==> config.mk <==
export PLATFORM = asap7
export DESIGN_NAME = fifo_frame_writer
export DESIGN_NICKNAME = d
export VERILOG_FILES = /design/src/rtl/fifo_frame_writer.sv
export SDC_FILE = /design/constraint.sdc
export NUM_CORES = 1
export LEC_CHECK = 0
export BUFFER_PORTS_ARGS = -buffer_cell BUFx4_ASAP7_75t_R
export CAP_MARGIN = 10
export CORE_UTILIZATION = 40
export CORNER = BC
export CTS_BUF_LIST = BUFx8_ASAP7_75t_R
export DETAILED_ROUTE_END_ITERATION = 10
export GPL_TIMING_DRIVEN = 0
export HOLD_SLACK_MARGIN = 2.0
export PLACE_DENSITY = 0.56
export SLEW_MARGIN = 20
export SYNTH_ARGS = -nofsm -noshare
export SYNTH_HDL_FRONTEND = slang
export SYNTH_SLANG_ARGS = --single-unit
==> constraint.sdc <==
# times in ps, capacitances in fF
create_clock -name clk -period 280 [get_ports clk]
set_input_delay 56 -clock clk [delete_from_list [all_inputs] [get_ports clk]]
set_output_delay 56 -clock clk [all_outputs]
set_load 1 [all_outputs]
==> src/rtl/fifo_frame_writer.sv <==
// Frame buffer that streams a loaded frame into the fifo1 write port.
// Optional trailing checksum byte: define FIFO_WRITER_CHECKSUM_EN.
module fifo_frame_writer #(
  parameter int DSIZE = 8,
  parameter int FRAME = 16,
  parameter int CW    = 5
) (
  input  logic             clk,
  input  logic             rst,
  input  logic             ld_en,
  input  logic [DSIZE-1:0] ld_data,
  input  logic             start,
  input  logic             wfull,
  output logic [DSIZE-1:0] wdata,
  output logic             winc,
  output logic             busy,
  output logic             done,
  output logic [CW-1:0]    ld_count
);

  localparam int          AW      = $clog2(FRAME);
  localparam logic [CW-1:0] FRAME_C = CW'(FRAME);

`ifdef FIFO_WRITER_CHECKSUM_EN
  typedef enum logic [1:0] {IDLE, SEND, CSUM, DONE} state_t;
`else
  typedef enum logic [1:0] {IDLE, SEND, DONE} state_t;
`endif

  state_t              state_q;
  logic [CW-1:0]       ld_count_q;
  logic [CW-1:0]       rd_idx_q;
  logic                done_q;
  logic                busy_q;
  logic [DSIZE-1:0]    mem [FRAME];
  logic                ld_fire;
  logic [CW-1:0]       cnt_d;
  logic                last;
`ifdef FIFO_WRITER_CHECKSUM_EN
  logic [DSIZE-1:0]    acc_q;
`endif

  assign ld_fire = (state_q == IDLE) && ld_en && (ld_count_q != FRAME_C);
  assign cnt_d   = ld_count_q + CW'(ld_fire);
  assign last    = (rd_idx_q == ld_count_q - 1'b1);

  always_comb begin
    wdata = '0;
    winc  = 1'b0;
    unique case (state_q)
      SEND: begin
        wdata = mem[rd_idx_q[AW-1:0]];
        winc  = !wfull && !rst;
      end
`ifdef FIFO_WRITER_CHECKSUM_EN
      CSUM: begin
        wdata = -acc_q;
        winc  = !wfull && !rst;
      end
`endif
      default: ;
    endcase
  end

  // Buffer contents intentionally survive reset.
  always_ff @(posedge clk) begin
    if (ld_fire) mem[ld_count_q[AW-1:0]] <= ld_data;
  end

  always_ff @(posedge clk or posedge rst) begin
    if (rst) begin
      state_q    <= IDLE;
      ld_count_q <= '0;
      rd_idx_q   <= '0;
      done_q     <= 1'b0;
      busy_q     <= 1'b0;
`ifdef FIFO_WRITER_CHECKSUM_EN
      acc_q      <= '0;
`endif
    end else begin
      done_q <= 1'b0;
      unique case (state_q)
        IDLE: begin
          ld_count_q <= cnt_d;
          if (start) begin
            rd_idx_q <= '0;
            if (cnt_d != '0) begin
              state_q <= SEND;
              busy_q  <= 1'b1;
            end else begin
              state_q <= DONE;
              done_q  <= 1'b1;
            end
          end
        end
        SEND: begin
          if (winc) begin
            rd_idx_q <= rd_idx_q + 1'b1;
`ifdef FIFO_WRITER_CHECKSUM_EN
            acc_q <= acc_q + wdata;
            if (last) state_q <= CSUM;
`else
            if (last) begin
              state_q <= DONE;
              busy_q  <= 1'b0;
              done_q  <= 1'b1;
            end
`endif
          end
        end
`ifdef FIFO_WRITER_CHECKSUM_EN
        CSUM: begin
          if (winc) begin
            state_q <= DONE;
            busy_q  <= 1'b0;
            done_q  <= 1'b1;
          end
        end
`endif
        DONE: begin
          ld_count_q <= '0;
          rd_idx_q   <= '0;
`ifdef FIFO_WRITER_CHECKSUM_EN
          acc_q      <= '0;
`endif
          state_q    <= IDLE;
        end
        default: state_q <= IDLE;
      endcase
    end
  end

  assign busy     = busy_q;
  assign done     = done_q;
  assign ld_count = ld_count_q;

endmodule
==> reports/summary.md, run 1 <==
The flow ran to the end, but the final reports show violations. The checks that failed: negative setup slack. In this run, the number of DRC markers left after iteration 0 of detailed routing was 157.

The clock arrives with 3.12 ps of skew. Entering global routing, the biggest net connects 17 pins. Pin placement for this block handled 29 I/O pins. The routability congestion estimate is 0.587, and the full die area is 327 µm². The tools report the post-layout utilization of the core as 0.457.

The min-delay analysis places its worst path in the category in -> reg. The clock transition at the register clock pins on the worst setup and hold paths after CTS was 16 ps; the total of flip-flops plus latches after synthesis was 142. The worst hold slack came out at 29.0 ps. The logs give 0.350 for the share of total power in sequential cells and -203 ps for the final sum of negative setup slack.

The worst max-slew margin expressed relative to the limit is 0.727, and the count of unique library cells instantiated by Yosys is 40. The relative area change from synthesis to final layout was 12.7%; the total global routing track utilization was 0.0955. The net switching power is 1.42 mW, and the buffer levels on the longest clock path is 2. Floorplan core area: 255 µm².

TritonCTS built the clock tree. The endpoint identified for the worst register-to-register timing path is done$_DFF_PP0_. The category of the critical setup timing path is reg -> out. The number of global-route vias before repair was 6711; the vertical die dimension was 18.1 µm. The proportion of synthesized flip-flops having asynchronous set or reset works out to 0.0986.

The share of power burned in combinational logic is 0.481. In the routed layout, each cell is associated on average with a via count of 7.54. The number of standard-cell rows in the floorplan is 59, and the CTS sink count is 142. The count of input and output buffers is 28, and the starting density of the core is 0.406. Dividing total power by cell area gives a power density of 35300 mW/mm². For the TritonCTS buffer count, the log shows 17. The repair_antennas step left the layout with diodes totalling 0. In this run the worst path has a maximum fanout of 10. The final worst-path cycle share works out to 1.10. The type of origin of the critical path was a flop. The design draws 4.12 mW.

For this run the aggregate overflow at the end of global routing stands at 0. The detail route stage leaves a number of antenna-violating nets equal to 0. The finished cells cover 117 µm². The first global-routing pass estimated 3.81 mm of wire. The tools report the slack of the worst reg-to-reg path as 74 ps. Buffers inserted to repair hold after CTS numbered 0. The first TritonRoute pass finished after 4 iterations. The final layout contains 881 nets.

The tools report the endpoint with the worst hold slack as mem[3][1]$_DFFE_PP_. Setup repair after global routing could not meet its margin everywhere. The instance count along the most critical hold path is 2. The setup slack after layout was -27.1 ps.

The mean instance size in the synthesized netlist is 0.128 µm². The actual transition at the worst max-transition pin is 87.2 ps, and the cell count after placement is 966. The number of levels in the clock H-tree came out at 4.

The share of synthesized area occupied by flip-flops and latches was 0.411; the x dimension of the die was 18.1 µm. The data arrival time of the critical path was 251 ps; the max capacitance violation total was 0. The highest clock rate is 3.26 GHz, and the final routed wirelength across all metal layers is 2.55 mm. The switching share of power works out to 0.346. In the synthesized netlist the dominant register cell turns out to be DFFHQNx1_ASAP7_75t_R.

CTS placed an instance of BUFx8_ASAP7_75t_R at the clock tree root. The logs give 111 µm² for the standard cell area after detailed placement and 0 for the number of failing hold endpoints at the final stage. IR analysis of the VDD net gives a maximum drop of 11.2 mV.

The tools report the number of endpoints failing setup at the final stage as 8. The worst setup path is captured at a primary output. The run gives 0 as the max-slew violation count. Counting every instance in the synthesized netlist gives 807. The worst register-to-register path begins at rd_idx_q[1]$_DFFE_PP0P_.

At the later pin of the worst-skew pair, clock insertion delay measures 49 ps. The logs give 1 for the total of warnings raised by yosys and 2.70 mW for the internal cell power. The share of cells above drive strength 1 is 0.385. The total half-perimeter wirelength after legalization and detailed placement was 1.86 mm; the DRC violation count after routing was 0. Timing analysis after detailed placement gives a worst setup slack of 8.53 ps.

STA puts the critical path data required time at 224 ps. The clock period minus worst slack works out to 307 ps. The final non-filler cell total is 999, and the average wire per standard cell is 2.55 µm.

The length in cells of the worst reg-to-reg path came out at 6. The detailed router placed 7534 vias in this run. The clock power share was 0.169. Source of the worst hold timing path: ld_data[1]. The run gives 104 µm² as the combined area of all synthesized cells. Leakage power: 77.0 nW.
[flip-flops by register name, summed over array words and instances, names as in the netlist]
signal    flops
done          1
ld_count      5
rd_idx_q      5
busy          1
state_q       2
mem         128
[layout by cell type, fill, tap and decap left out, types with 16 or more instances in the layout]
cell type             instances
OA211x2_ASAP7_75t_R          64
OA21x2_ASAP7_75t_R          110
AND2x2_ASAP7_75t_R           16
BUFx3_ASAP7_75t_R            23
BUFx2_ASAP7_75t_R            24
NAND2x1_ASAP7_75t_R         139
AO21x1_ASAP7_75t_R           74
NOR2x1_ASAP7_75t_R           16
DFFHQNx1_ASAP7_75t_R        128
BUFx4_ASAP7_75t_R            28
BUFx8_ASAP7_75t_R            18
OR3x1_ASAP7_75t_R            27
INVx1_ASAP7_75t_R            69
AND3x1_ASAP7_75t_R           29
[logic make-up after synthesis]
| family | after synthesis | synth area share |
|---|---|---|
| buffers and inverters | 141 | 0.0912 |
| and+or+nand+nor | 251 | 0.222 |
| DFF | 142 | 0.411 |
| xor gates and xnor gates | 7 | 0.0108 |
| other | 1 | 0.000422 |
| AOI/OAI and AO/OA | 265 | 0.264 |
[worst max-delay path, cell delays in order (launching register included)]
cell and delay (ps):
DFFASRHQNx1_ASAP7_75t_R 43, BUFx6f_ASAP7_75t_R 19, BUFx6f_ASAP7_75t_R 19, NAND2x1_ASAP7_75t_R 7, OA211x2_ASAP7_75t_R 28, OR3x1_ASAP7_75t_R 20, OA211x2_ASAP7_75t_R 25, OA21x2_ASAP7_75t_R 18
BUFx4_ASAP7_75t_R 19
[layout make-up]
class	instances	area, µm²
sequential	142	42.6
clock inverter	14	2.55
buffer	65	6.53
tap	118	3.44
clock buffer	18	3.15
multi-input combinational	523	51.5
timing repair buffer	29	2.95
fill	1310	139
inverter	76	3.44
tie	14	0.612
[synthesized netlist by cell type (4+ instances only)]
| master | n | area [µm²] |
|---|---|---|
| AND2x2_ASAP7_75t_R | 16 | 1.40 |
| DFFHQNx1_ASAP7_75t_R | 128 | 37.3 |
| OA211x2_ASAP7_75t_R | 64 | 7.46 |
| OR3x1_ASAP7_75t_R | 27 | 2.36 |
| AO21x1_ASAP7_75t_R | 74 | 6.47 |
| AND3x1_ASAP7_75t_R | 29 | 2.54 |
| XNOR2x2_ASAP7_75t_R | 4 | 0.642 |
| BUFx4f_ASAP7_75t_R | 4 | 0.467 |
| BUFx2_ASAP7_75t_R | 33 | 2.41 |
| OAI21x1_ASAP7_75t_R | 10 | 1.17 |
| OA21x2_ASAP7_75t_R | 110 | 11.2 |
| INVx1_ASAP7_75t_R | 70 | 3.06 |
| NAND2x1_ASAP7_75t_R | 139 | 12.2 |
| DFFASRHQNx1_ASAP7_75t_R | 14 | 5.31 |
| OR4x1_ASAP7_75t_R | 7 | 0.714 |
| BUFx3_ASAP7_75t_R | 18 | 1.57 |
| NOR2x1_ASAP7_75t_R | 16 | 1.40 |
| BUFx6f_ASAP7_75t_R | 9 | 1.31 |
| INVx2_ASAP7_75t_R | 5 | 0.292 |
[power groups by stage]
| stage | registers [mW] | logic (mW) | clock network (mW) |
|---|---|---|---|
| 2_1_floorplan | 1.45 | 1.58 | 0 |
| 3_3_place_gp | 1.47 | 1.92 | 0 |
| 3_5_place_dp | 1.48 | 1.93 | 0 |
| 4_1_cts | 1.44 | 1.98 | 0.702 |
| 5_1_grt | 1.46 | 2.06 | 0.726 |
| 6_report | 1.44 | 1.98 | 0.697 |
[routing by layer]
metal | GRT usage | vias to the layer above | wire length [µm]
M3 | 0.179 | 416 | 1180
M7 | 0 | - | 0
M1 | - | 2829 | -
M2 | 0.242 | 4238 | 1100
M5 | 0.0177 | 0 | 34
M6 | 0 | 0 | 0
M4 | 0.0293 | 51 | 239
[worst max-delay path by stage]
stage / from / end / slack, ps
after floorplan: rd_idx_q[0]$_DFFE_PP0P_ / wdata[0] / 53
after global placement: rd_idx_q[1]$_DFFE_PP0P_ / wdata[3] / 9
after detailed placement: rd_idx_q[1]$_DFFE_PP0P_ / wdata[3] / 9
after CTS: rd_idx_q[0]$_DFFE_PP0P_ / wdata[4] / -26
after global routing: rd_idx_q[0]$_DFFE_PP0P_ / wdata[3] / -34
final: rd_idx_q[0]$_DFFE_PP0P_ / wdata[4] / -27
[what timing repair did]
item | CTS | global route
setup buffers | 1 | 0
gates resized for setup | 19 | 1
setup endpoints to repair | 8 | 8
cloned | 0 | 0
Power figures use the tool's default switching activity.
==> run 2: changes to the inputs <==
--- a/config.mk
+++ b/config.mk
@@ -7,6 +7,7 @@
 export LEC_CHECK = 0
 export BUFFER_PORTS_ARGS = -buffer_cell BUFx4_ASAP7_75t_R
 export CAP_MARGIN = 10
+export CORE_MARGIN = 1
 export CORE_UTILIZATION = 40
 export CORNER = BC
 export CTS_BUF_LIST = BUFx8_ASAP7_75t_R
@@ -14,6 +15,7 @@
 export GPL_TIMING_DRIVEN = 0
 export HOLD_SLACK_MARGIN = 2.0
 export PLACE_DENSITY = 0.56
+export REMOVE_ABC_BUFFERS = 1
 export SLEW_MARGIN = 20
 export SYNTH_ARGS = -nofsm -noshare
 export SYNTH_HDL_FRONTEND = slang
==> run 2 against run 1 <==
The run still ends with negative setup slack unresolved. Highest routed layer unchanged. Critical endpoint is now wdata[1]. Cell count shrank 4.2%. Sequential share of layout area grew 0.94 points. Combinational power grew 3%. Final area shrank 2.5%.
==> reports/summary.md, run 2 (synthesized netlist as in run 1, its figures left out) <==
The tools report the setup slack after placement as -165 ps (-174 ps). The total global routing track utilization was 0.0844 (-0.0111); the via count was 7005 (-7.0%). For the worst hold slack, the log shows 31.5 ps (+2.49 ps).

Clock tree synthesis selected as its root buffer the cell BUFx8_ASAP7_75t_R. The top cell types in the final layout, fill and taps aside, are 132 x NAND2x1_ASAP7_75t_R, 128 x DFFHQNx1_ASAP7_75t_R, 110 x OA21x2_ASAP7_75t_R. The run gives 0.509 (-0.219) as the worst max-slew margin expressed relative to the limit.

The average wire per standard cell works out to 2.33 µm (-8.6%). The CTS sink count is 142 (unchanged). Setup repair after global routing could not meet its margin everywhere. For the leakage power, the log shows 73.4 nW (-4.7%). The vertical die dimension is 18.1 µm (unchanged). The run gives 29 (+12) as the maximum number of pins on one net before global-route repair.

The maximum VDD drop is 13.7 mV (+22%), and the data arrival time of the critical path is 258 ps (+6 ps). The run gives 1.39 mm (-26%) as the total half-perimeter wirelength after legalization and detailed placement. The routed via count divided by cell count was 7.32 (-2.9%).

The tools report the starting density of the core as 0.406 (unchanged). STA classifies the critical path endpoint as a primary output. The TritonCTS buffer count came out at 17 (unchanged). The flow ran to the end, but the final reports show violations.

The run gives 6535 (-2.6%) as the number of global-route vias before repair. The tools report the floorplan core area as 255 µm² (unchanged). The final routed wirelength across all metal layers is 2.23 mm (-12%). The count of routing violations after the opening detailed-route iteration came out at 98 (-38%). The logs give 0.547 (-6.9%) for the routability congestion estimate and 29 (unchanged) for the count of boundary I/O pins. The wire length of the first global-routing pass was 3.49 mm (-8.5%). The final reports fail on negative setup slack.

The peak fanout along the critical path is 8 (-2), and the final instance area is 114 µm² (-2.5%). The share of cells above drive strength 1 is 0.365 (-0.0201), and the number of endpoints failing setup at the final stage is 8 (unchanged). The count of input and output buffers is 28 (unchanged), and the slack of the worst reg-to-reg path is 11 ps (-63 ps). The run gives 0 (unchanged) as the total overflow reported by the global router. The number of failing hold endpoints at the final stage was 0 (unchanged); the clock latency of the later-clocked register in the worst-skew pair was 48 ps (about the same). For the M3 wire length, the log shows 1.08 mm (-8.5%). Highest clock rate: 3.19 GHz (-2.1%).

The post-layout utilization of the core was 0.446 (-0.0115); the x dimension of the die was 18.1 µm (unchanged). The actual transition at the worst max-transition pin came out at 157 ps (+70.0 ps). Leaving out fill and tap cells, the most frequent cell in the layout is NAND2x1_ASAP7_75t_R.

Number of antenna repair diodes: 0 (unchanged). The clock period minus worst slack is 314 ps (+6.46 ps). The logs give 3.08 ps (-0.0318 ps) for the worst clock skew on the final layout and -33.6 ps (-6.46 ps) for the setup slack after layout.

For the number of levels in the clock H-tree, the log shows 4 (unchanged). For the buffer levels on the longest clock path, the log shows 2 (unchanged). The tools report the wire length on M2 as 995 µm (-9.4%). The run gives 106 µm² (-4.0%) as the standard cell area after detailed placement.

The DRC violation count after routing was 0 (unchanged); the number of nets in the finished design was 841 (-4.5%). Clock transition at the register clock pins on the worst setup and hold paths after CTS: 13 ps (-3 ps). The number of standard-cell rows in the floorplan came out at 59 (unchanged).

The relative area change from synthesis to final layout is 9.88%, and the number of optimization iterations in the first detailed-route pass is 3 (-1). The remaining antenna violation count after routing came out at 0 (unchanged). TritonCTS built the clock tree. The logs give 327 µm² (unchanged) for the full die area and 0 (unchanged) for the max-slew violation count. The flip-flop count of the largest register, all copies and words added is 128 (unchanged), and the quantity of hold-fixing buffers added after cts is 0 (unchanged).

The run gives 136 µm (-43%) as the M4 wirelength from detailed routing. The worst min-delay path class was in -> reg. Type of origin of the critical path: a flop. The category of the critical setup timing path was reg -> out. The ratio of total power to cell area is 36600 mW/mm² (+3.8%), and the max capacitance violation total is 0 (unchanged). Required time at the endpoint of the critical path: 224 ps (about the same). The total chip power was 4.17 mW (+1.1%). The final worst-path cycle share is 1.12 (+0.0231).
run 2: final timing paths:
check,startpoint,endpoint,cells after the start
max,rd_idx_q[0]$_DFFE_PP0P_,wdata[1],9
min,start,state_q[0]$_DFFE_PP0P_,3
max reg2reg,state_q[1]$_DFFE_PP0P_,mem[3][2]$_DFFE_PP_,5
min reg2reg,busy$_DFFE_PP0P_,busy$_DFFE_PP0P_,1
max in group asynchronous,rst,ld_count[0]$_DFFE_PP0P_,2
min in group asynchronous,rst,ld_count[2]$_DFFE_PP0P_,2
run 2: layout make-up:
cell class	instances	area [µm²]
clock inverters	12	1.30
well taps	118	3.44
repair buffers	54	7.33
inverters	76	3.47
multi-input cells	523	51.9
tie cells	14	0.612
clock buffers	18	3.15
fillers	1299	142
flip-flops and latches	142	42.6
run 2: through the flow:
stage          std cells  setup TNS [ps]
2_1_floorplan        755           -3184
4_1_cts              957            -257
3_5_place_dp         909           -1723
3_3_place_gp         901           -4726
5_1_grt              957            -322
6_report             957            -259
run 2: per-layer routing:
layer  track usage  part of all wire  vias up
M1               -                 -     2747
M2           0.215              0.45     3963
M3           0.165              0.48      275
M4          0.0187             0.061       20
M5          0.0131             0.010        0
M6               0                 0        0
M7               0                 0        -
run 2: power breakdown:
| part | total (mW) | internal, mW | switching, mW |
|---|---|---|---|
| registers | 1.49 | 1.26 | 0.228 |
| logic | 2.04 | 1.21 | 0.837 |
| clock network | 0.636 | 0.317 | 0.318 |
| total | 4.17 | 2.78 | 1.38 |
run 2: what timing repair did:
| action | CTS | global route |
|---|---|---|
| pin swaps | 41 | 20 |
| resized for setup | 35 | 2 |
| setup buffers | 12 | 0 |
| setup endpoints to repair | 21 | 16 |
| gates cloned | 6 | 0 |
run 2: worst max-delay path: stages (launching register included):
cell and delay [ps]:
DFFASRHQNx1_ASAP7_75t_R 47, BUFx10_ASAP7_75t_R 22, BUFx12f_ASAP7_75t_R 17, BUFx12f_ASAP7_75t_R 15, NAND2x2_ASAP7_75t_R 6, OA211x2_ASAP7_75t_R 27, OR3x1_ASAP7_75t_R 22, AND3x1_ASAP7_75t_R 13
OA21x2_ASAP7_75t_R 18, BUFx6f_ASAP7_75t_R 12
==> run 3: changes to the inputs <==
--- a/config.mk
+++ b/config.mk
@@ -20,3 +20,4 @@
 export SYNTH_ARGS = -nofsm -noshare
 export SYNTH_HDL_FRONTEND = slang
 export SYNTH_SLANG_ARGS = --single-unit
+export TNS_END_PERCENT = 20
==> run 3 against run 2 <==
The run still ends with negative setup slack unresolved. Clock power hardly changed. Worst hold slack better by 0.074 ps. Combinational power hardly changed. Sequential power hardly changed. Flip-flop and latch count stayed put. Fmax hardly changed. Non-clock buffer count stayed put. Global-route usage hardly changed. Core utilization hardly changed. Routed wire length hardly changed. Die area stayed put. Clock skew hardly changed. Critical path type unchanged. Highest routed layer unchanged.
==> reports/summary.md, run 3 (synthesized netlist as in run 1, its figures left out) <==
Count of boundary I/O pins: 29 (unchanged). The count of input and output buffers was 28 (unchanged). The run gives 6993 (-0.17%) as the via count. The final reports fail on negative setup slack. The final instance area was 114 µm² (about the same); the starting density of the core was 0.406 (unchanged). The run gives 0 (unchanged) as the total overflow reported by the global router. The peak fanout along the critical path was 8 (unchanged); the number of endpoints failing setup at the final stage was 8 (unchanged).

The highest clock rate was 3.19 GHz (about the same); the final non-filler cell total was 957 (unchanged). The maximum VDD drop was 13.7 mV (about the same); the final routed wirelength across all metal layers was 2.23 mm (about the same). The worst setup path is captured at a primary output. The buffer levels on the longest clock path came out at 2 (unchanged).

For the final sum of negative setup slack, the log shows -259 ps (-0.238 ps). The M3 wire length is 1.08 mm (+0.19%), and the total chip power is 4.17 mW (about the same). Number of global-route vias before repair: 6536 (+0.015%).

The quantity of hold-fixing buffers added after cts was 0 (unchanged); the number of failing hold endpoints at the final stage was 0 (unchanged). The M4 wirelength from detailed routing was 136 µm (unchanged). Leaving out fill and tap cells, the most frequent cell in the layout is NAND2x1_ASAP7_75t_R. For the leakage power, the log shows 73.4 nW (-0.11%).

The logs give 0 (unchanged) for the number of antenna repair diodes and 909 (unchanged) for the cell count after placement. The share of cells above drive strength 1 was 0.364 (-0.00119). Ratio of total power to cell area: 36600 mW/mm² (about the same). The run gives 0.547 (unchanged) as the routability congestion estimate. The CTS sink count is 142 (unchanged).

The number of optimization iterations in the first detailed-route pass was 3 (unchanged); the average wire per standard cell was 2.33 µm (about the same). Number of levels in the clock H-tree: 4 (unchanged). The maximum number of pins on one net before global-route repair is 29 (unchanged). For the remaining antenna violation count after routing, the log shows 0 (unchanged). The logs give 101 (+3.1%) for the count of routing violations after the opening detailed-route iteration and 0 (unchanged) for the DRC violation count after routing.

The x dimension of the die works out to 18.1 µm (unchanged). In this run the critical register-to-register path is launched from state_q[1]$_DFFE_PP0P_. The vertical die dimension works out to 18.1 µm (unchanged). The flip-flop count of the largest register, all copies and words added is 128 (unchanged). The logs give 224 ps (about the same) for the required time at the endpoint of the critical path and 0.530 (+0.0212) for the worst max-slew margin expressed relative to the limit. The floorplan core area is 255 µm² (unchanged). The wire length on M2 was 992 µm (-0.30%). In the layout the commonest cells are 133 x NAND2x1_ASAP7_75t_R, 128 x DFFHQNx1_ASAP7_75t_R, 110 x OA21x2_ASAP7_75t_R. For the full die area, the log shows 327 µm² (unchanged).

Category of the critical setup timing path: reg -> out. The relative area change from synthesis to final layout came out at 9.82% (about the same). Data arrival time of the critical path: 257 ps (about the same). First element of the critical path: rd_idx_q[0]$_DFFE_PP0P_.

Setup repair after global routing could not meet its margin everywhere. The flow ran to the end, but the final reports show violations. The setup slack after layout is -33.3 ps (+0.211 ps), and the clock latency of the later-clocked register in the worst-skew pair is 48 ps (about the same). The run gives 59 (unchanged) as the number of standard-cell rows in the floorplan. The source of the worst hold timing path is start. STA classifies the critical path startpoint as a flop. Final worst-path cycle share: 1.12 (about the same). The routed via count divided by cell count came out at 7.31 (-0.17%).

The logs give 841 (unchanged) for the number of nets in the finished design and 0.445 (about the same) for the post-layout utilization of the core. TritonCTS built the clock tree. The clock transition at the register clock pins on the worst setup and hold paths after CTS is 13 ps (about the same). For the max capacitance violation total, the log shows 0 (unchanged). The tightest min-delay check is of the in -> reg type.

Worst clock skew on the final layout: 3.13 ps (+0.0434 ps). The setup slack after placement was -165 ps (unchanged); the layout filler cell count was 1299 (unchanged). The TritonCTS buffer count is 17 (unchanged).

Clock tree synthesis selected as its root buffer the cell BUFx8_ASAP7_75t_R. Actual transition at the worst max-transition pin: 150 ps (-6.79 ps). The run gives 0.0844 (about the same) as the total global routing track utilization. The run gives 3.49 mm (about the same) as the wire length of the first global-routing pass.

Standard cell area after detailed placement: 106 µm² (unchanged). The max-slew violation count came out at 0 (unchanged). The clock period minus worst slack was 313 ps (-0.211 ps); the worst hold slack was 31.6 ps (+0.0742 ps). The total half-perimeter wirelength after legalization and detailed placement is 1.39 mm (unchanged).
run 3: worst max-delay path: stages, from the launching register on:
cell and delay, ps:
DFFASRHQNx1_ASAP7_75t_R 47, BUFx10_ASAP7_75t_R 23, BUFx12f_ASAP7_75t_R 17, BUFx12f_ASAP7_75t_R 15, NAND2x1_ASAP7_75t_R 7, OA211x2_ASAP7_75t_R 27, OR3x1_ASAP7_75t_R 21, AND3x1_ASAP7_75t_R 14
OA21x2_ASAP7_75t_R 19, BUFx6f_ASAP7_75t_R 12
run 3: layer usage:
| metal | global-route usage | part of all wire |
|---|---|---|
| M7 | 0 | 0 |
| M6 | 0 | 0 |
| M5 | 0.0131 | 0.0099 |
| M4 | 0.0187 | 0.061 |
| M3 | 0.165 | 0.48 |
| M2 | 0.215 | 0.45 |
run 3: power by group:
group          switching (mW)  total (mW)  internal (mW)
logic                   0.835        2.04           1.21
clock network           0.318       0.636          0.317
registers               0.228        1.49           1.26
run 3: layout make-up:
cell class,instances,area (µm²),area share
clock buffers,18,3.15,0.0277
clock inverters,12,1.30,0.0114
inverters,76,3.47,0.0305
multi-input cells,523,51.9,0.456
flip-flops and latches,142,42.6,0.375
well taps,118,3.44,0.0302
tie cells,14,0.612,0.00538
repair buffers,54,7.33,0.0644
run 3: path summary, 6_finish.rpt:
path                            depth (start not counted)  slack [ps]                       to
min in group asynchronous                               2          32  ld_count[2]$_DFFE_PP0P_
worst max register to register                          4           9     mem[11][4]$_DFFE_PP_
worst max-delay path                                    9         -33                 wdata[5]
worst min register to register                          1          40         busy$_DFFE_PP0P_
worst min-delay path                                    3          32   state_q[0]$_DFFE_PP0P_
max in group asynchronous                               2         231  ld_count[0]$_DFFE_PP0P_
run 3: timing repair:
action                     in CTS  in global routing
pin swaps                      41                 13
resized for setup              35                  1
cloned                          6                  0
setup buffers                  12                  0
setup endpoints to repair      21                 16
